## src/rtl/div_sequencer_pkg.sv

```systemverilog
// rtl/div_sequencer_pkg.sv - state encoding and constants for the DIV/DIVU sequencer
package div_sequencer_pkg;

    localparam logic [2:0] IDLE  = 3'd0;
    localparam logic [2:0] ABS_A = 3'd1;
    localparam logic [2:0] ABS_B = 3'd2;
    localparam logic [2:0] ITER  = 3'd3;
    localparam logic [2:0] FIX_Q = 3'd4;
    localparam logic [2:0] FIX_R = 3'd5;
    localparam logic [2:0] DONE  = 3'd6;

    localparam int          ITERS        = 32;
    localparam logic [31:0] DBZ_QUOTIENT = 32'hFFFF_FFFF;

endpackage

```

## src/rtl/Sub.sv

```systemverilog
// rtl/Sub.sv - 32-bit subtractor res = sr - tg - bin with borrow (CF) and signed overflow (OF)
module Sub (
    input  logic [31:0] sr,
    input  logic [31:0] tg,
    input  logic        bin,
    output logic [31:0] res,
    output logic        CF,
    output logic        OF
);

    assign {CF, res} = {1'b0, sr} - {1'b0, tg} - {32'b0, bin};
    assign OF        = (sr[31] ^ tg[31]) & (sr[31] ^ res[31]);

endmodule

```

## src/rtl/div_sequencer.sv

```systemverilog
// rtl/div_sequencer.sv - multi-cycle restoring DIV/DIVU controller time-sharing one Sub unit
module div_sequencer
    import div_sequencer_pkg::*;
#(
    parameter int WIDTH = 32,
    parameter int ITERS = div_sequencer_pkg::ITERS
) (
    input  logic             clk,
    input  logic             rst_n,
    input  logic             start,
    input  logic             is_signed,
    input  logic [WIDTH-1:0] dividend,
    input  logic [WIDTH-1:0] divisor,
    output logic             busy,
    output logic             done,
    output logic [WIDTH-1:0] quotient,
    output logic [WIDTH-1:0] remainder,
    output logic             div_by_zero
);

    logic [2:0]       state_q, state_d;
    logic [4:0]       cnt_q, cnt_d;
    logic [WIDTH-1:0] a_q, a_d, b_q, b_d, orig_a_q, orig_a_d;
    logic [WIDTH-1:0] r_q, r_d, q_q, q_d;
    logic [WIDTH-1:0] quot_q, quot_d, rem_q, rem_d;
    logic             signed_q, signed_d, neg_q_q, neg_q_d, neg_r_q, neg_r_d;
    logic             dbz_q, dbz_d;

    logic [WIDTH-1:0] sub_sr, sub_tg, sub_res, partial;
    logic             sub_cf, sub_of_unused, success;

    Sub u_sub (
        .sr  (sub_sr),
        .tg  (sub_tg),
        .bin (1'b0),
        .res (sub_res),
        .CF  (sub_cf),
        .OF  (sub_of_unused)
    );

    assign partial = {r_q[WIDTH-2:0], q_q[WIDTH-1]};
    // A set shifted-out bit means the partial remainder already exceeds any divisor.
    assign success = r_q[WIDTH-1] | ~sub_cf;

    always_comb begin
        sub_sr = '0;
        sub_tg = '0;
        case (state_q)
            ABS_A:   sub_tg = a_q;
            ABS_B:   sub_tg = b_q;
            ITER: begin
                sub_sr = partial;
                sub_tg = b_q;
            end
            FIX_Q:   sub_tg = q_q;
            FIX_R:   sub_tg = r_q;
            default: sub_tg = '0;
        endcase
    end

    always_comb begin
        state_d  = state_q;
        cnt_d    = cnt_q;
        a_d      = a_q;
        b_d      = b_q;
        orig_a_d = orig_a_q;
        r_d      = r_q;
        q_d      = q_q;
        quot_d   = quot_q;
        rem_d    = rem_q;
        signed_d = signed_q;
        neg_q_d  = neg_q_q;
        neg_r_d  = neg_r_q;
        dbz_d    = dbz_q;
        case (state_q)
            IDLE: begin
                if (start) begin
                    a_d      = dividend;
                    b_d      = divisor;
                    orig_a_d = dividend;
                    signed_d = is_signed;
                    neg_q_d  = is_signed & (dividend[WIDTH-1] ^ divisor[WIDTH-1]);
                    neg_r_d  = is_signed & dividend[WIDTH-1];
                    state_d  = ABS_A;
                end
            end
            ABS_A: begin
                if (signed_q && a_q[WIDTH-1]) a_d = sub_res;
                state_d = ABS_B;
            end
            ABS_B: begin
                if (signed_q && b_q[WIDTH-1]) b_d = sub_res;
                r_d     = '0;
                q_d     = a_q;
                cnt_d   = '0;
                state_d = ITER;
            end
            ITER: begin
                r_d = success ? sub_res : partial;
                q_d = {q_q[WIDTH-2:0], success};
                if (cnt_q == 5'(ITERS - 1)) state_d = FIX_Q;
                else                        cnt_d   = cnt_q + 5'd1;
            end
            FIX_Q: begin
                if (neg_q_q) q_d = sub_res;
                state_d = FIX_R;
            end
            FIX_R: begin
                // Results are registered here so they are already visible during DONE.
                if (neg_r_q) r_d = sub_res;
                dbz_d   = (b_q == '0);
                quot_d  = dbz_d ? DBZ_QUOTIENT : q_q;
                rem_d   = dbz_d ? orig_a_q : r_d;
                state_d = DONE;
            end
            DONE:    state_d = IDLE;
            default: state_d = IDLE;
        endcase
    end

    always_ff @(posedge clk) begin
        if (!rst_n) begin
            state_q  <= IDLE;
            cnt_q    <= '0;
            a_q      <= '0;
            b_q      <= '0;
            orig_a_q <= '0;
            r_q      <= '0;
            q_q      <= '0;
            quot_q   <= '0;
            rem_q    <= '0;
            signed_q <= 1'b0;
            neg_q_q  <= 1'b0;
            neg_r_q  <= 1'b0;
            dbz_q    <= 1'b0;
        end else begin
            state_q  <= state_d;
            cnt_q    <= cnt_d;
            a_q      <= a_d;
            b_q      <= b_d;
            orig_a_q <= orig_a_d;
            r_q      <= r_d;
            q_q      <= q_d;
            quot_q   <= quot_d;
            rem_q    <= rem_d;
            signed_q <= signed_d;
            neg_q_q  <= neg_q_d;
            neg_r_q  <= neg_r_d;
            dbz_q    <= dbz_d;
        end
    end

    assign busy        = (state_q != IDLE) && (state_q != DONE);
    assign done        = (state_q == DONE);
    assign quotient    = quot_q;
    assign remainder   = rem_q;
    assign div_by_zero = dbz_q;

endmodule

```

## config.mk

```make
export PLATFORM = ihp-sg13g2
export DESIGN_NAME = div_sequencer
export DESIGN_NICKNAME = d
export VERILOG_FILES = /design/src/rtl/div_sequencer_pkg.sv /design/src/rtl/Sub.sv /design/src/rtl/div_sequencer.sv
export SDC_FILE = /design/constraint.sdc
export NUM_CORES = 1
export LEC_CHECK = 0
export ABC_CLOCK_PERIOD_IN_PS = 4500
export BUFFER_PORTS_ARGS = -buffer_cell sg13g2_buf_2
export CELL_PAD_IN_SITES_DETAIL_PLACEMENT = 0
export CELL_PAD_IN_SITES_GLOBAL_PLACEMENT = 1
export CORE_MARGIN = 20
export CORE_UTILIZATION = 52
export DETAILED_ROUTE_END_ITERATION = 10
export PLACE_DENSITY = 0.95
export SLEW_MARGIN = 20
export SYNTH_ARGS = -nofsm -noshare
export SYNTH_HDL_FRONTEND = slang
export SYNTH_SLANG_ARGS = --single-unit
```

## constraint.sdc

```tcl
create_clock -name clk -period 4.5 [get_ports clk]
set_input_delay 0.9 -clock clk [delete_from_list [all_inputs] [get_ports clk]]
set_output_delay 0.9 -clock clk [all_outputs]
set_load 0.02 [all_outputs]
```

## ihp-sg13g2_excerpts/config.mk

```make
# From ihp-sg13g2/config.mk (excerpt)
# A value set with ?= is a default, which the design's own settings replace.
export DONT_USE_CELLS += \
sg13g2_lgcp_1 \
sg13g2_sighold \
sg13g2_slgcp_1 \
sg13g2_dfrbp_2
export CORE_MARGIN ?= 17.5
export PLACE_DENSITY ?= 0.65
export MIN_ROUTING_LAYER    ?= Metal2
export MAX_ROUTING_LAYER    ?= Metal5
```

## ihp-sg13g2_excerpts/tech.lef

```lef
# From ihp-sg13g2/lef/sg13g2_tech.lef (excerpt)
LAYER Metal1
  TYPE ROUTING ;
  DIRECTION HORIZONTAL ;
  PITCH 0.42 ;
  WIDTH 0.16 ;
END Metal1
LAYER Metal2
  TYPE ROUTING ;
  DIRECTION VERTICAL ;
  PITCH 0.48 ;
  WIDTH 0.20 ;
END Metal2
LAYER Metal3
  TYPE ROUTING ;
  DIRECTION HORIZONTAL ;
  PITCH 0.42 ;
  WIDTH 0.20 ;
END Metal3
LAYER Metal4
  TYPE ROUTING ;
  DIRECTION VERTICAL ;
  PITCH 0.48 ;
  WIDTH 0.20 ;
END Metal4
LAYER Metal5
  TYPE ROUTING ;
  DIRECTION HORIZONTAL ;
  PITCH 0.42 ;
  WIDTH 0.20 ;
END Metal5
# From ihp-sg13g2/lef/sg13g2_stdcell.lef (excerpt)
SITE CoreSite
  CLASS CORE ;
  SIZE 0.48 BY 3.78 ;
END CoreSite
```

## ihp-sg13g2_excerpts/setRC.tcl

```tcl
# From ihp-sg13g2/setRC.tcl (excerpt)
# kohm/um and pF/um, for estimates until the routed wires are extracted.
set_layer_rc -layer Metal2 -resistance 2.53519E-03 -capacitance 1.69121E-04
set_layer_rc -layer Metal3 -resistance 1.54329E-03 -capacitance 1.82832E-04
set_layer_rc -layer Metal4 -resistance 6.31424E-04 -capacitance 1.66454E-04
set_layer_rc -layer Metal5 -resistance 6.84051E-04 -capacitance 8.57431E-05
set_wire_rc -signal -resistance 2.07259E-03 -capacitance 1.73072E-04
set_wire_rc -clock -resistance 2.48603E-03 -capacitance 1.44812E-04
```

## ihp-sg13g2_excerpts/cells.lib

```liberty
/* Excerpt of the cell library that the flow read, with its values unchanged. Cells: for some kinds
   of gate, the type with the most instances after synthesis of run 1. Some cells of the worst setup
   path after synthesis of run 1 are included. Some of that path's arcs have their delay table, with
   only the index points near the path's slews and loads. Of an arc's conditions, only those that
   set its delay on the path are kept. Everything else is left out. */
/* ihp-sg13g2/lib/sg13g2_stdcell_typ_1p20V_25C.lib */
library (sg13g2_stdcell_typ_1p20V_25C) {
  delay_model : table_lookup;
  capacitive_load_unit (1,pf);
  leakage_power_unit : "1pW";
  time_unit : "1ns";
  voltage_unit : "1V";
  nom_temperature : 25;
  nom_voltage : 1.2;
  operating_conditions (sg13g2_stdcell_typ_1p20V_25C) {
    process : 1;
    temperature : 25;
    voltage : 1.2;
  }
  lu_table_template (TIMING_DELAY_7x7ds1) {
    variable_1 : input_net_transition;
    variable_2 : total_output_net_capacitance;
  }
  cell (sg13g2_a21oi_1) {
    area : 9.072;
    cell_leakage_power : 114.477;
    pin (Y) {
      direction : "output";
      function : "!((A1*A2)+B1)";
    }
    pin (A1) {
      direction : "input";
      capacitance : 0.00301392;
    }
    pin (A2) {
      direction : "input";
      capacitance : 0.00304949;
    }
    pin (B1) {
      direction : "input";
      capacitance : 0.00287829;
    }
  }
  cell (sg13g2_a221oi_1) {
    area : 14.5152;
    pin (Y) {
      direction : "output";
      function : "!((A1*A2)+(B1*B2)+C1)";
      timing () {
        related_pin : "A1";
        timing_sense : negative_unate;
        timing_type : combinational;
        when : "(A2 * B1 * !B2 * !C1)";
        cell_rise (TIMING_DELAY_7x7ds1) {
          index_1 ("0.0186, 0.0966, 0.174");
          index_2 ("0.001, 0.0234");
          values ( \
            "0.10679, 0.30735", \
            "0.135137, 0.3378", \
            "0.154811, 0.360753" \
          );
        }
      }
    }
    pin (A1) {
      direction : "input";
      capacitance : 0.00296655;
    }
    pin (A2) {
      direction : "input";
      capacitance : 0.00300247;
    }
    pin (B1) {
      direction : "input";
      capacitance : 0.00292453;
    }
    pin (B2) {
      direction : "input";
      capacitance : 0.00302059;
    }
    pin (C1) {
      direction : "input";
      capacitance : 0.0028559;
    }
  }
  cell (sg13g2_and4_1) {
    area : 14.5152;
    pin (X) {
      direction : "output";
      function : "(A*B*C*D)";
      timing () {
        related_pin : "D";
        timing_sense : positive_unate;
        timing_type : combinational;
        cell_fall (TIMING_DELAY_7x7ds1) {
          index_1 ("0.0186, 0.0966");
          index_2 ("0.001, 0.0234, 0.039");
          values ( \
            "0.0755129, 0.13527, 0.170896", \
            "0.115428, 0.175677, 0.211323" \
          );
        }
      }
    }
    pin (A) {
      direction : "input";
      capacitance : 0.00236977;
    }
    pin (B) {
      direction : "input";
      capacitance : 0.00249579;
    }
    pin (C) {
      direction : "input";
      capacitance : 0.00249119;
    }
    pin (D) {
      direction : "input";
      capacitance : 0.00249915;
    }
  }
  cell (sg13g2_buf_4) {
    area : 14.5152;
    pin (X) {
      direction : "output";
      function : "A";
      timing () {
        related_pin : "A";
        timing_sense : positive_unate;
        timing_type : combinational;
        cell_fall (TIMING_DELAY_7x7ds1) {
          index_1 ("0.0186, 0.0966");
          index_2 ("0.001, 0.0936");
          values ( \
            "0.0624446, 0.126646", \
            "0.0998451, 0.165055" \
          );
        }
      }
    }
    pin (A) {
      direction : "input";
      capacitance : 0.00370215;
    }
  }
  cell (sg13g2_dfrbpq_1) {
    area : 48.9888;
    cell_leakage_power : 510.516;
    pin (Q) {
      direction : "output";
      function : "IQ";
    }
    pin (CLK) {
      direction : "input";
      capacitance : 0.00276968;
    }
    pin (D) {
      direction : "input";
      capacitance : 0.00141962;
    }
    pin (RESET_B) {
      direction : "input";
      capacitance : 0.00508666;
    }
    ff (IQ,IQN) {
      clear : "RESET_B'";
      clocked_on : "CLK";
      next_state : "D";
    }
  }
  cell (sg13g2_mux2_1) {
    area : 18.144;
    pin (X) {
      direction : "output";
      function : "(!S*A0)+(S*A1)";
      timing () {
        related_pin : "S";
        timing_sense : positive_unate;
        timing_type : combinational;
        when : "(!A0 * A1)";
        cell_fall (TIMING_DELAY_7x7ds1) {
          index_1 ("0.0186, 0.0966");
          index_2 ("0.001, 0.0234");
          values ( \
            "0.108231, 0.174103", \
            "0.13872, 0.20482" \
          );
        }
      }
      timing () {
        related_pin : "S";
        timing_sense : negative_unate;
        timing_type : combinational;
        when : "(A0 * !A1)";
        cell_fall (TIMING_DELAY_7x7ds1) {
          index_1 ("0.0186, 0.0966, 0.174");
          index_2 ("0.001, 0.0234, 0.039");
          values ( \
            "0.138607, 0.204684, 0.240811", \
            "0.171992, 0.237997, 0.274246", \
            "0.193266, 0.259153, 0.295551" \
          );
        }
      }
    }
    pin (A0) {
      direction : "input";
      capacitance : 0.00278055;
    }
    pin (A1) {
      direction : "input";
      capacitance : 0.00288461;
    }
    pin (S) {
      direction : "input";
      capacitance : 0.00505031;
    }
  }
  cell (sg13g2_nand3_1) {
    area : 9.072;
    pin (Y) {
      direction : "output";
      function : "!(A*B*C)";
      timing () {
        related_pin : "A";
        timing_sense : negative_unate;
        timing_type : combinational;
        cell_rise (TIMING_DELAY_7x7ds1) {
          index_1 ("0.0186, 0.0966");
          index_2 ("0.001, 0.0234");
          values ( \
            "0.0256186, 0.0893872", \
            "0.0492942, 0.132368" \
          );
        }
      }
    }
    pin (A) {
      direction : "input";
      capacitance : 0.00287977;
    }
    pin (B) {
      direction : "input";
      capacitance : 0.00300949;
    }
    pin (C) {
      direction : "input";
      capacitance : 0.00297917;
    }
  }
  cell (sg13g2_nor2_1) {
    area : 7.2576;
    cell_leakage_power : 82.9235;
    pin (Y) {
      direction : "output";
      function : "!(A+B)";
    }
    pin (A) {
      direction : "input";
      capacitance : 0.00304068;
    }
    pin (B) {
      direction : "input";
      capacitance : 0.00291906;
    }
  }
  cell (sg13g2_o21ai_1) {
    area : 9.072;
    pin (Y) {
      direction : "output";
      function : "!((A1+A2)*B1)";
      timing () {
        related_pin : "A2";
        timing_sense : negative_unate;
        timing_type : combinational;
        cell_fall (TIMING_DELAY_7x7ds1) {
          index_1 ("0.0186, 0.0966");
          index_2 ("0.001, 0.0234, 0.039");
          values ( \
            "0.0393224, 0.133673, 0.19786", \
            "0.0625656, 0.168741, 0.233757" \
          );
        }
      }
    }
    pin (A1) {
      direction : "input";
      capacitance : 0.00337155;
    }
    pin (A2) {
      direction : "input";
      capacitance : 0.0033406;
    }
    pin (B1) {
      direction : "input";
      capacitance : 0.00320963;
    }
  }
}
```

---- Word-level counts from Yosys, hierarchy flattened ----
Cells that the tools add are included.
Widths: inputs -> output; s select.
storage, ports and cells
  input bits .............................. 68
  logic and storage cells ................. 72
  output and inout bits ................... 67
  flip-flop bits (word level) ............. 236
cells by class
  equality and inequality tests ........... 14
  reductions and logical operators ........ 18
  add/subtract/negate cells ............... 2
  bitwise gates (word level) .............. 5
  mux-type cells .......................... 20
operators by type and width
  cell                 number
  $mux 32              10
  $pmux 32 s3          2
  $pmux 32 s2          2
  $pmux 32 s4          1
  $sub 32x32->33       1
  $logic_not 32->1     1
  $pmux 3 s6           1
  $ne 2x2->1 const B   6
  $pmux 5 s2           1
  $eq 3x3->1 const B   3
  $reduce_bool 3->1    3
  $reduce_and 2->1     4
  $eq 3x2->1 const B   2
  $mux 3               2
  $reduce_and 3->1     2
  $reduce_bool 2->1    3
  $add 5x1->5 const B  1
  $eq 5x5->1 const B   1
  $mux 5               1
  $eq 3x1->1 const B   1
  $logic_and 1x1->1    3
  $logic_not 3->1      1
  $ne 3x3->1 const B   1
  $and 1x1->1          2
  4 further kinds      4

---- Logic depth before layout (Yosys ltp) ----
Gate-level depths: netlist of run 1.
  word-level depth ........................ 8
  gate-level depth with buffers ........... 23
  gate-level depth less buffers ........... 14

---- By module ----
A second synthesis of run 1 with hierarchy kept.
unflattened totals
  cells, all modules ...................... 1980
  area, all modules ....................... 29561.6 um2
modules (own cells, without submodules)
  module         cells each  instances  area an instance (um2)
  div_sequencer  1501        1          24808.2
  Sub            479         1          4753.4

---- Worst setup path after synthesis of run 1 ----
Ideal clock, no wire load.
  path type ............................... register to register
  from .................................... reg state_q[2]
  to ...................................... reg r_q[19]
  path buffers ............................ 7
  cell stages (with the launch flop) ...... 21
  setup time .............................. 0.124 ns
  setup slack ............................. 2.019 ns
  arrival ................................. 2.357 ns
  data required time ...................... 4.376 ns
  cell sequence ........................... dfrbpq_1 -> buf_16 -> mux2_1 -> a221oi_1 -> a221oi_1 -> or4_1 -> nand3_1 -> buf_4 -> and4_1 -> buf_4 -> o21ai_1 -> buf_2 -> a221oi_1 -> buf_4 -> nand4_1 -> and4_1 -> buf_2 -> buf_4 -> mux2_1 -> a221oi_1 -> nor2_1
between the ends
  cells in the longest elaborated chain, start to end .. 8
RTL lines
  item                              line                                      RTL
  start, declared                   div_sequencer.sv:21                       logic [2:0] state_q, state_d;
  start signal, assigned            div_sequencer.sv:137                      state_q <= state_d;
  $eq 3x2->1                        div_sequencer.sv:48, div_sequencer.sv:75
  $reduce_or 2->1 (no source line)  --
  $pmux 32 s4                       div_sequencer.sv:48                       case (state_q)
  $sub 32x32->33                    Sub.sv:11                                 assign {CF, res} = {1'b0, sr} - {1'b0, tg} - {32'b0, bin};
  $not 1->1                         div_sequencer.sv:43                       assign success = r_q[WIDTH-1] | ~sub_cf;
  $or 1x1->1                        div_sequencer.sv:43
  $mux 32                           div_sequencer.sv:99                       r_d = success ? sub_res : partial;
  $pmux 32 s3                       div_sequencer.sv:75                       case (state_q)
  end signal, assigned              div_sequencer.sv:142                      r_q <= r_d;
  end, declared                     div_sequencer.sv:24                       logic [WIDTH-1:0] r_q, r_d, q_q, q_d;
Parallel ways exist; a longest one is shown, timed or not.
A chain may end at the register's enable or synchronous reset.

---- Final worst setup path of run 1 ----
  from .................................... reg state_q[2]
  to ...................................... reg r_q[1]
The elaborated chain is that of the path after synthesis.

---- The excerpt's cells in the synthesized netlist of run 1 ----
cells by type
  cell type         number  area (um2)
  nor2_1            275     1995.8
  a21oi_1           250     2268.0
  dfrbpq_1          236     11561.4
  o21ai_1           210     1905.1
  mux2_1            97      1760.0
  a221oi_1          84      1219.3
  nand3_1           50      453.6
  buf_4             16      232.2
  and4_1            8       116.1
  other types (32)  989     9216.6
  total             2215    30728.1

---- Cell delays on the worst setup path before layout of run 1 ----
Ideal clock, no wire load.
start of the path
  path type ............................... register to register
  launch clock arrival .................... 0.0000 ns
arc by arc
  cell type  timing arc  edge in and out  slew at the input (ns)  output load (pF)  cell delay (ns)  arrival at the output (ns)
  dfrbpq_1   CLK to Q    rise to rise     0.0000                  0.0201            0.2028           0.2028
  buf_16     A to X      rise to rise     0.0903                  0.0458            0.0996           0.3023
  mux2_1     S to X      rise to fall     0.0285                  0.0029            0.1485           0.4509
  a221oi_1   B1 to Y     fall to rise     0.0355                  0.0089            0.1722           0.6231
  a221oi_1   C1 to Y     rise to fall     0.1796                  0.0045            0.0793           0.7024
  or4_1      D to X      fall to fall     0.0760                  0.0028            0.1669           0.8693
  nand3_1    A to Y      fall to rise     0.0417                  0.0039            0.0415           0.9108
  buf_4      A to X      rise to rise     0.0425                  0.0192            0.0986           1.0094
  and4_1     A to X      rise to rise     0.0373                  0.0039            0.1316           1.1410
  buf_4      A to X      rise to rise     0.0424                  0.0171            0.0968           1.2378
  o21ai_1    A2 to Y     rise to fall     0.0353                  0.0026            0.0511           1.2889
  buf_2      A to X      fall to fall     0.0395                  0.0176            0.0933           1.3822
  a221oi_1   A1 to Y     fall to rise     0.0404                  0.0039            0.1404           1.5225
  buf_4      A to X      rise to rise     0.1186                  0.0258            0.1417           1.6642
  nand4_1    B to Y      rise to fall     0.0464                  0.0024            0.0921           1.7563
  and4_1     D to X      fall to fall     0.0780                  0.0026            0.1101           1.8665
  buf_2      A to X      fall to fall     0.0240                  0.0225            0.0925           1.9589
  buf_4      A to X      fall to fall     0.0469                  0.0440            0.1060           2.0650
  mux2_1     S to X      fall to fall     0.0483                  0.0029            0.1255           2.1905
  a221oi_1   B1 to Y     fall to rise     0.0378                  0.0030            0.1199           2.3104
  nor2_1     B to Y      rise to fall     0.1106                  0.0014            0.0468           2.3573
at the end point
  arrival ................................. 2.3573 ns
  data required time ...................... 4.3762 ns
  setup slack ............................. 2.0190 ns

==> out/qor.csv, run 1 <==
metric;value;unit
drv_fanout;0;
cts_root_buf;buf_8;
synth_seq_cells;236;
cts.htree.levels;3;
clkTransAtPathRegs;0.03;ns
layout.nets;2657;
maxCapViolCount;0;
grt_overflow_total;0;
die_x;283;µm
hold_buffers;0;
gr-usage-all-layers;13.4;%
critPathMaxFanout;8;
die_height;283;µm
avgSynthCellArea;13.9;µm²
period_needed;4.02;ns
ant_nets;0;
r2r-end;r_q[1];
drt_wl_total;83.8;mm
r2r_slack;0.48;ns
ys_top_cells_by_area;dfrbpq_1 38%, a21oi_1 7.4%, nor2_1 6.5%, o21ai_1 6.2%, mux2_1 5.7%;
dp_hpwl;67.9;mm
clk-insertion-delay-late;0.30;ns
wl_metal3;33.6;mm
place.port_buffers;134;
drive_above_1_share;7.64;%
crit_path_start_kind;flip-flop;
required;4.68;ns
wl_metal4;9.42;mm
start_util;53.1;%
drtPass1Iterations;5;
fin_crit_sh;89.3;%
relSlewSlack;74.0;%
pin_count;135;
grt_antenna_before_repair;0;
tightestPinTransition;0.651;ns
gp_congestion;0.566;
critPathCapture;r_q[1];
holdCritPathClass;reg -> reg;
n_antenna_cell;0;
power_leakage;1620;nW
synthToLayoutAreaGrowth;12.6;%
finalMaxSlewViolations;0;
clock_skew;0.0131;ns
grt_pass1_vias;16900;
max_freq;0.249;GHz
cts_tree;built;
n_tap_cell;0;
synth_top_area_share;37.6;%
yosys_warnings;1;
hold-worst-slack;0.292;ns
status;completed;
finalHoldViolCount;0;
rr_worst_depth;18;
crit_type;reg -> reg;
core_area;0.0578;mm²
synthesis.instances;2215;
setup_tns;0;ns
drc;0;
ys.flop_type;dfrbpq_1;
ir_drop;4800;µV
worstSetupStartpoint;state_q[2];
max-clock-path-buffers;3;
ys_types;41;
r2r-start;state_q[2];
synth_commonest_cells;275 x nor2_1, 250 x a21oi_1, 236 x dfrbpq_1;
fill_cells;3165;
numCtsBuffers;39;
vias_per_cell;6.86;
power_density;176;mW/mm²
grt_setup_unrepaired;false;
wl_metal2;40.6;mm
drt_iter0_drc;1391;
yosysMostFrequentCell;nor2_1;
cp_data_arrival_time;4.20;ns
rows;63;
vias;17800;
grt_first_pass_wirelength;125;mm
setup_violations;0;
ctsResizeCount;0;
wl_per_cell;32.3;µm
netlist_area;0.0307;mm²
end_kind;flip-flop;
cts_sinks;236;
synth_top_area_cell;dfrbpq_1;
cts_setup_buffers;0;
ys_seq_area_share;37.6;%
die-area;0.0801;mm²
grt_max_degree;9;
-- worst max-delay path, stage by stage, from the launching register on --
cell and delay, ns:
dfrbpq_1 0.24, buf_1 0.15, buf_1 0.17, buf_1 0.22, mux2_1 0.21, a221oi_1 0.24, a21oi_1 0.16, a21o_1 0.15
nand3_1 0.13, and4_1 0.24, o21ai_1 0.17, a221oi_1 0.58, nand4_1 0.23, and4_1 0.22, buf_1 0.20, buf_1 0.20
mux2_1 0.16, a221oi_1 0.16, nor2_1 0.06
-- through the flow --
stage / util, % / cells / cell area (µm²) / setup slack [ns] / power, mW
2_1_floorplan: - / 2450 / 32400 / 2.02 / 3.86
3_3_place_gp: 56.9 / 2548 / 32900 / 0.795 / 4.21
3_5_place_dp: 56.9 / 2548 / 32900 / 0.675 / 4.23
4_1_cts: 59.8 / 2590 / 34600 / 0.654 / 6.06
5_1_grt: 59.8 / 2590 / 34600 / 0.350 / 6.27
6_report: 59.8 / 2590 / 34600 / 0.480 / 6.09
-- registers in the layout, indices dropped and copies added (netlist names) --
register     cells
b_q             32
remainder       32
neg_q_q          1
signed_q         1
a_q             32
div_by_zero      1
cnt_q            5
q_q             32
orig_a_q        32
state_q          3
neg_r_q          1
r_q             32
quotient        32
-- per-layer routing --
metal / vias up / share of wire (%) / global-route usage (%)
Metal1: 8392 / - / -
Metal2: 8218 / 48 / 34.2
Metal3: 1125 / 40 / 19.2
Metal4: 24 / 11 / 1.86
Metal5: - / 0.19 / 0
-- kinds of logic (layout without fill, tap and decap cells) --
group,after synthesis,after routing,synth area share [%]
simple gates,874,874,24.1
mux,98,98,5.85
xor+xnor,64,64,3.02
flops,236,236,37.6
compound gates,631,631,20.8
other cells,1,236,0.0236
buf+inv,311,451,8.64
-- report_power, final --
part	switching (mW)	internal [mW]	total, mW
Combinational	0.763	0.384	1.15
Clock	0.665	1.18	1.85
Sequential	0.103	3.00	3.10
Total	1.53	4.56	6.09
-- cells in the final DEF (no fill, tap or decap), types with 18 or more instances in the layout --
cell type / n
a21oi_1: 250
nor4_1: 18
mux2_1: 97
nand2b_1: 18
nor2_1: 275
nand2_1: 214
a21o_1: 24
inv_1: 43
a22oi_1: 62
buf_2: 134
nand3_1: 50
o21ai_1: 210
buf_1: 229
buf_16: 32
tiehi: 236
or2_1: 18
a221oi_1: 84
xnor2_1: 50
dfrbpq_1: 236
and3_1: 25
nor3_1: 81
nor2b_1: 22
and2_1: 86
-- worst min path at each step --
stage                 startpoint            to  slack (ns)  depth (start not counted)
floorplan               cnt_q[4]      cnt_q[4]        0.27                          2
global placement    remainder[1]  remainder[1]        0.28                          2
detailed placement  remainder[8]  remainder[8]        0.28                          2
CTS                 remainder[1]  remainder[1]        0.29                          2
global route        remainder[1]  remainder[1]        0.32                          2
finish              remainder[1]  remainder[1]        0.29                          2
-- layout make-up --
class	instances	area (µm²)	share of cell area (%)
clock inverters	1	10.9	0.0315
tie cells	236	1710	4.95
flip-flops and latches	236	11600	33.4
clock buffers	41	1660	4.81
multi-input cells	1667	16500	47.7
inverters	46	263	0.760
repair buffers	363	2880	8.32
(Power assumes the default switching activity.)
==> inputs of run 2 (changes only) <==
Settings changed: CORE_UTILIZATION 52 to 50, PLACE_DENSITY 0.95 to 0.93.
==> run 2 against run 1 <==
Critical endpoint is now r_q[16]. First-iteration DRC count grew 3.3%. Global-route usage is 0.29 points lower. Setup slack better by 0.063 ns.
==> out/qor.csv, run 2 (synthesis results as in run 1) <==
metric;value;unit;change
final_common_cell;nor2_1;;
final_cell_mix;275 x nor2_1, 250 x a21oi_1, 236 x dfrbpq_1, 236 x tiehi, 227 x buf_1;;
wl_metal4;8.68;mm;-7.8%
hp-start;cnt_q[4];;
cts_sinks;236;;unchanged
n_tap_cell;0;;unchanged
netSwitchingFraction;25.1;%;about the same
crit_path_start_kind;flip-flop;;
pwr-share-clk;30.3;%;about the same
finalMaxSlewViolations;0;;unchanged
drc;0;;unchanged
worstSetupStartpoint;state_q[1];;
relSlewSlack;75.2;%;+1.2 points
drive_above_1_share;7.69;%;+0.042 points
fin_crit_sh;87.9;%;-1.4 points
tightestPinTransition;0.621;ns;-0.0299 ns
clkTransAtPathRegs;0.03;ns;about the same
power_leakage;1750;nW;+8.3%
drv_fanout;0;;unchanged
finalHoldViolCount;0;;unchanged
critPathMaxFanout;8;;unchanged
end_kind;flip-flop;;
power_switching;1.53;mW;-0.16%
drt_iter0_drc;1437;;+3.3%
gr-usage-all-layers;13.1;%;-0.29 points
die_x;288;µm;+1.7%
gp_congestion;0.552;;-2.5%
setup_violations;0;;unchanged
maxCapViolCount;0;;unchanged
path_cells;buf_1 -> nand2b_1 -> nor2_2 -> buf_1 -> nand2_1 -> xnor2_1 -> a21oi_2 -> and4_1 -> o21ai_1 -> a221oi_1 -> nand4_1 -> and4_1 -> buf_1 -> buf_1 -> buf_1 -> mux2_1 -> a221oi_1 -> nor2_1;;
ctsResizeCount;0;;unchanged
grt_antenna_before_repair;0;;unchanged
slowest_stage;a221oi_1;;
grt_pass1_vias;17000;;+0.73%
holdCritPathClass;reg -> reg;;
wl_metal2;40.1;mm;-1.1%
cp_data_arrival_time;4.13;ns;-0.07 ns
grt_setup_unrepaired;false;;
power_density;176;mW/mm²;-0.15%
cts_setup_buffers;0;;unchanged
grt_max_degree;9;;unchanged
intPower;4.55;mW;-0.17%
crit_type;reg -> reg;;
pin_count;135;;unchanged
core_area;0.0599;mm²;+3.6%
vias;17600;;-1.1%
numCtsBuffers;39;;unchanged
wl_metal3;35.4;mm;+5.3%
grt_first_pass_wirelength;125;mm;about the same
slowest_delay;0.56;ns;-0.02 ns
max-clock-path-buffers;3;;unchanged
p_seq_share;50.9;%;about the same
clk-insertion-delay-late;0.30;ns;about the same
grt_overflow_total;0;;unchanged
crit_family;simple AND/OR/NAND/NOR gates;;
postLayoutCoreUtil;57.7;%;-2.1 points
die_height;288;µm;+1.7%
rows;64;;+1.6%
cts.htree.levels;3;;unchanged
max_freq;0.253;GHz;+1.6%
clock_skew;0.0108;ns;-0.00226 ns
layout.nets;2656;;-0.038%
setup_tns;0;ns;unchanged
cts_root_buf;buf_8;;
worst-path-buf-inv;5;;unchanged
n_antenna_cell;0;;unchanged
synthToLayoutAreaGrowth;12.6;%;about the same
vias_per_cell;6.78;;-1.1%
die-area;0.0829;mm²;+3.4%
top_layer;Metal5;;
ant_nets;0;;unchanged
wl_per_cell;32.6;µm;+0.73%
dp_hpwl;68.1;mm;+0.24%
start_util;51.3;%;-1.8 points
comb_power_share;18.8;%;about the same
ir_drop;4760;µV;-0.87%
place.port_buffers;134;;unchanged
cpMostUsedCell;buf_1;;
status;completed;;
cts_tree;built;;
hold_buffers;0;;unchanged
drt_wl_total;84.3;mm;+0.69%
r2r-start;state_q[1];;
period_needed;3.96;ns;-0.0634 ns
required;4.67;ns;about the same
drtPass1Iterations;5;;unchanged
## run 2: metal layers
layer | vias to the layer above | GRT usage [%]
Metal5 | - | 0
Metal4 | 18 | 1.69
Metal3 | 1077 | 19.8
Metal2 | 8075 | 32.2
Metal1 | 8393 | -
## run 2: worst min-delay path, delay by kind of cell, from the launching register on
kind	cells	cell delay, ns
DFF	1	0.18
AOI/OAI and AO/OA	1	0.05
buffers and inverters	1	0.03
## run 2: worst paths after layout
kind / cells after the start / end / slack [ns]
setup / recovery: 18 / r_q[16] / 0.54
hold / removal: 2 / cnt_q[4] / 0.29
setup reg to reg: 18 / r_q[16] / 0.54
hold reg to reg: 2 / cnt_q[4] / 0.29
## run 2: layout make-up
| class | instances | area, µm² |
|---|---|---|
| fillers | 3303 | 25300 |
| multi-input cells | 1667 | 16500 |
| flip-flops and latches | 236 | 11600 |
| repair buffers | 362 | 2870 |
| tie cells | 236 | 1710 |
| clock buffers | 41 | 1660 |
| inverters | 46 | 263 |
| clock inverters | 1 | 10.9 |
## run 2: power by group through the flow
stage	clock network [mW]	registers, mW	logic [mW]
floorplan	0	3.05	0.807
detailed placement	0	3.12	1.10
CTS	1.85	3.10	1.11
finish	1.84	3.10	1.14
global placement	0	3.12	1.09
global route	1.92	3.11	1.23
## run 2: per-stage QoR
stage / std cells / total power, mW / hold slack, ns / instance area (µm²) / worst slack, ns
finish: 2589 / 6.08 / 0.292 / 34600 / 0.543
global placement: 2547 / 4.20 / 0.284 / 32900 / 0.860
global route: 2589 / 6.26 / 0.313 / 34600 / 0.282
floorplan: 2450 / 3.86 / 0.266 / 32400 / 2.02
CTS: 2589 / 6.05 / 0.297 / 34600 / 0.670
detailed placement: 2547 / 4.22 / 0.290 / 32900 / 0.696
==> inputs of run 3 (changes only) <==
Settings changed: CORE_UTILIZATION 50 to 53, PLACE_DENSITY 0.93 to 0.95, SYNTH_HIERARCHICAL from default to 1.
==> run 3 against run 2 <==
Final cell count down 8.1%. Highest routed layer unchanged. Total power increased by 0.48%. Maximum frequency is 2.6% lower.
==> out/qor.csv, run 3 <==
metric;value;unit;change
rr_worst_depth;20;;+2
die_height;276;µm;-4.1%
grt_setup_unrepaired;false;;
required;4.68;ns;about the same
cts_root_buf;buf_8;;
min_to;orig_a_q[2];;
pin_count;135;;unchanged
critPathMaxFanout;8;;unchanged
slowest_stage;xnor2_1;;
final_cell_mix;236 x dfrbpq_1, 236 x tiehi, 208 x nand2_1, 201 x a21oi_1, 186 x buf_1;;
hold_buffers;0;;unchanged
power_density;183;mW/mm²;+3.9%
power_leakage;1470;nW;-16%
numCtsBuffers;39;;unchanged
drv_fanout;0;;unchanged
drt_iter0_drc;995;;-31%
n_tap_cell;0;;unchanged
drive_above_1_share;9.79;%;+2.1 points
worstHoldPathCells;2;;unchanged
finalMaxSlewViolations;0;;unchanged
max-clock-path-buffers;3;;unchanged
die_x;276;µm;-4.1%
status;completed;;
cp_data_arrival_time;4.24;ns;+0.11 ns
dp_hpwl;54.9;mm;-19%
drtPass1Iterations;5;;unchanged
drt_wl_total;69.0;mm;-18%
die-area;0.0762;mm²;-8.0%
tightestPinTransition;0.508;ns;-0.112 ns
avgSynthCellArea;14.9;µm²;+7.6%
grt_pass1_vias;15100;;-11%
netlist_area;0.0295;mm²;-3.8%
gp_congestion;0.545;;-1.2%
n_antenna_cell;0;;unchanged
finalHoldViolCount;0;;unchanged
wl_per_cell;29.0;µm;-11%
crit_family;simple AND/OR/NAND/NOR gates;;
cpMostUsedCell;mux2_1;;
cts_sinks;236;;unchanged
end_kind;flip-flop;;
hold-worst-slack;0.298;ns;+0.00643 ns
vias_per_cell;6.46;;-4.8%
r2r_slack;0.44;ns;-0.11 ns
synthToLayoutAreaGrowth;13.2;%;
core_area;0.0543;mm²;-9.3%
drc;0;;unchanged
yosys_warnings;4;;+3
fin_crit_sh;90.3;%;+2.3 points
ir_drop;3080;µV;-35%
worst-path-buf-inv;2;;-3
setup_tns;0;ns;unchanged
r2r-start;state_q[2];;
clock_skew;0.0123;ns;+0.00153 ns
max_freq;0.246;GHz;-2.6%
maxCapViolCount;0;;unchanged
synthesis.instances;1979;;-11%
place.port_buffers;134;;unchanged
cts.htree.levels;3;;unchanged
stdcell_area;0.0334;mm²;-3.3%
ant_nets;0;;unchanged
grt_overflow_total;0;;unchanged
grt_first_pass_wirelength;105;mm;-16%
layout.nets;2447;;-7.9%
crit_path_start_kind;flip-flop;;
cts_tree;built;;
place_area;0.0318;mm²;-3.5%
grt_max_degree;9;;unchanged
gr-usage-all-layers;11.5;%;-1.5 points
start_util;54.4;%;+3.1 points
multi_input_area;0.0157;mm²;-4.7%
total_power;6.11;mW;+0.48%
r2r-end;remainder[31];;
crit_type;reg -> reg;;
hp-start;orig_a_q[2];;
period_needed;4.06;ns;+0.105 ns
grt_antenna_before_repair;0;;unchanged
path_cells;nand2b_1 -> nor2_2 -> buf_1 -> buf_1 -> a22oi_1 -> nand2_1 -> xnor2_1 -> mux2_1 -> mux2_1 -> nor2_1 -> nand4_1 -> nand4_1 -> nand2_1 -> o21ai_1 -> a21oi_1 -> o21ai_1 -> xnor2_1 -> mux2_1 -> nand3_1 -> nand3_1;;
clkTransAtPathRegs;0.03;ns;about the same
rows;61;;-4.7%
setup_violations;0;;unchanged
fill_cells;2917;;-12%
regArea;0.0116;mm²;unchanged
slowest_delay;0.31;ns;-0.25 ns
vias;15400;;-12%
clk-insertion-delay-late;0.31;ns;about the same
holdCritPathClass;reg -> reg;;
relSlewSlack;79.7;%;+4.5 points
[run 3: what timing repair did]
item | in CTS | in global routing
gates resized for setup | 0 | 1
endpoints found under the setup margin | 0 | 10
setup buffers | 0 | 0
[run 3: layout make-up]
type / instances / area share (%)
multi-input combinational: 1513 / 47.0
timing repair buffer: 323 / 7.75
tie: 239 / 5.19
sequential: 236 / 34.6
clock inverter: 1 / 0.0326
clock buffer: 41 / 4.98
inverter: 27 / 0.445
[run 3: per-stage QoR]
step | setup WS, ns | std cells | util [%]
after floorplan | 1.47 | 2216 | -
after global placement | 0.579 | 2338 | 58.4
after detailed placement | 0.368 | 2338 | 58.4
after CTS | 0.333 | 2380 | 61.5
after global routing | 0.0824 | 2380 | 61.5
final | 0.438 | 2380 | 61.5
[run 3: how the worst max path moves through the flow]
| stage | cells past startpoint | end | startpoint | slack, ns |
|---|---|---|---|---|
| after detailed placement | 20 | r_q[19] | state_q[2] | 0.37 |
| final | 20 | remainder[31] | state_q[2] | 0.44 |
| after global placement | 20 | r_q[19] | state_q[2] | 0.58 |
| after CTS | 20 | r_q[19] | state_q[2] | 0.33 |
| after floorplan | 25 | r_q[23] | state_q[1] | 1.47 |
| after global routing | 20 | r_q[19] | state_q[2] | 0.08 |
[run 3: power by group]
group	switching [mW]	internal [mW]
clock	0.657	1.18
combinational	0.729	0.473
sequential	0.0810	2.99
total	1.47	4.64
[run 3: routing by layer]
layer	GRT usage [%]	up-vias	wire length, µm
Metal5	0	-	16
Metal4	0.320	4	3770
Metal3	18.2	628	30600
Metal2	28.8	7062	34700
Metal1	-	7676	-
[run 3: tightest hold or removal path, cell delays in order, from the launching register on]
cell and delay, ns:
dfrbpq_1 0.17, nand2_1 0.04, a21oi_1 0.05
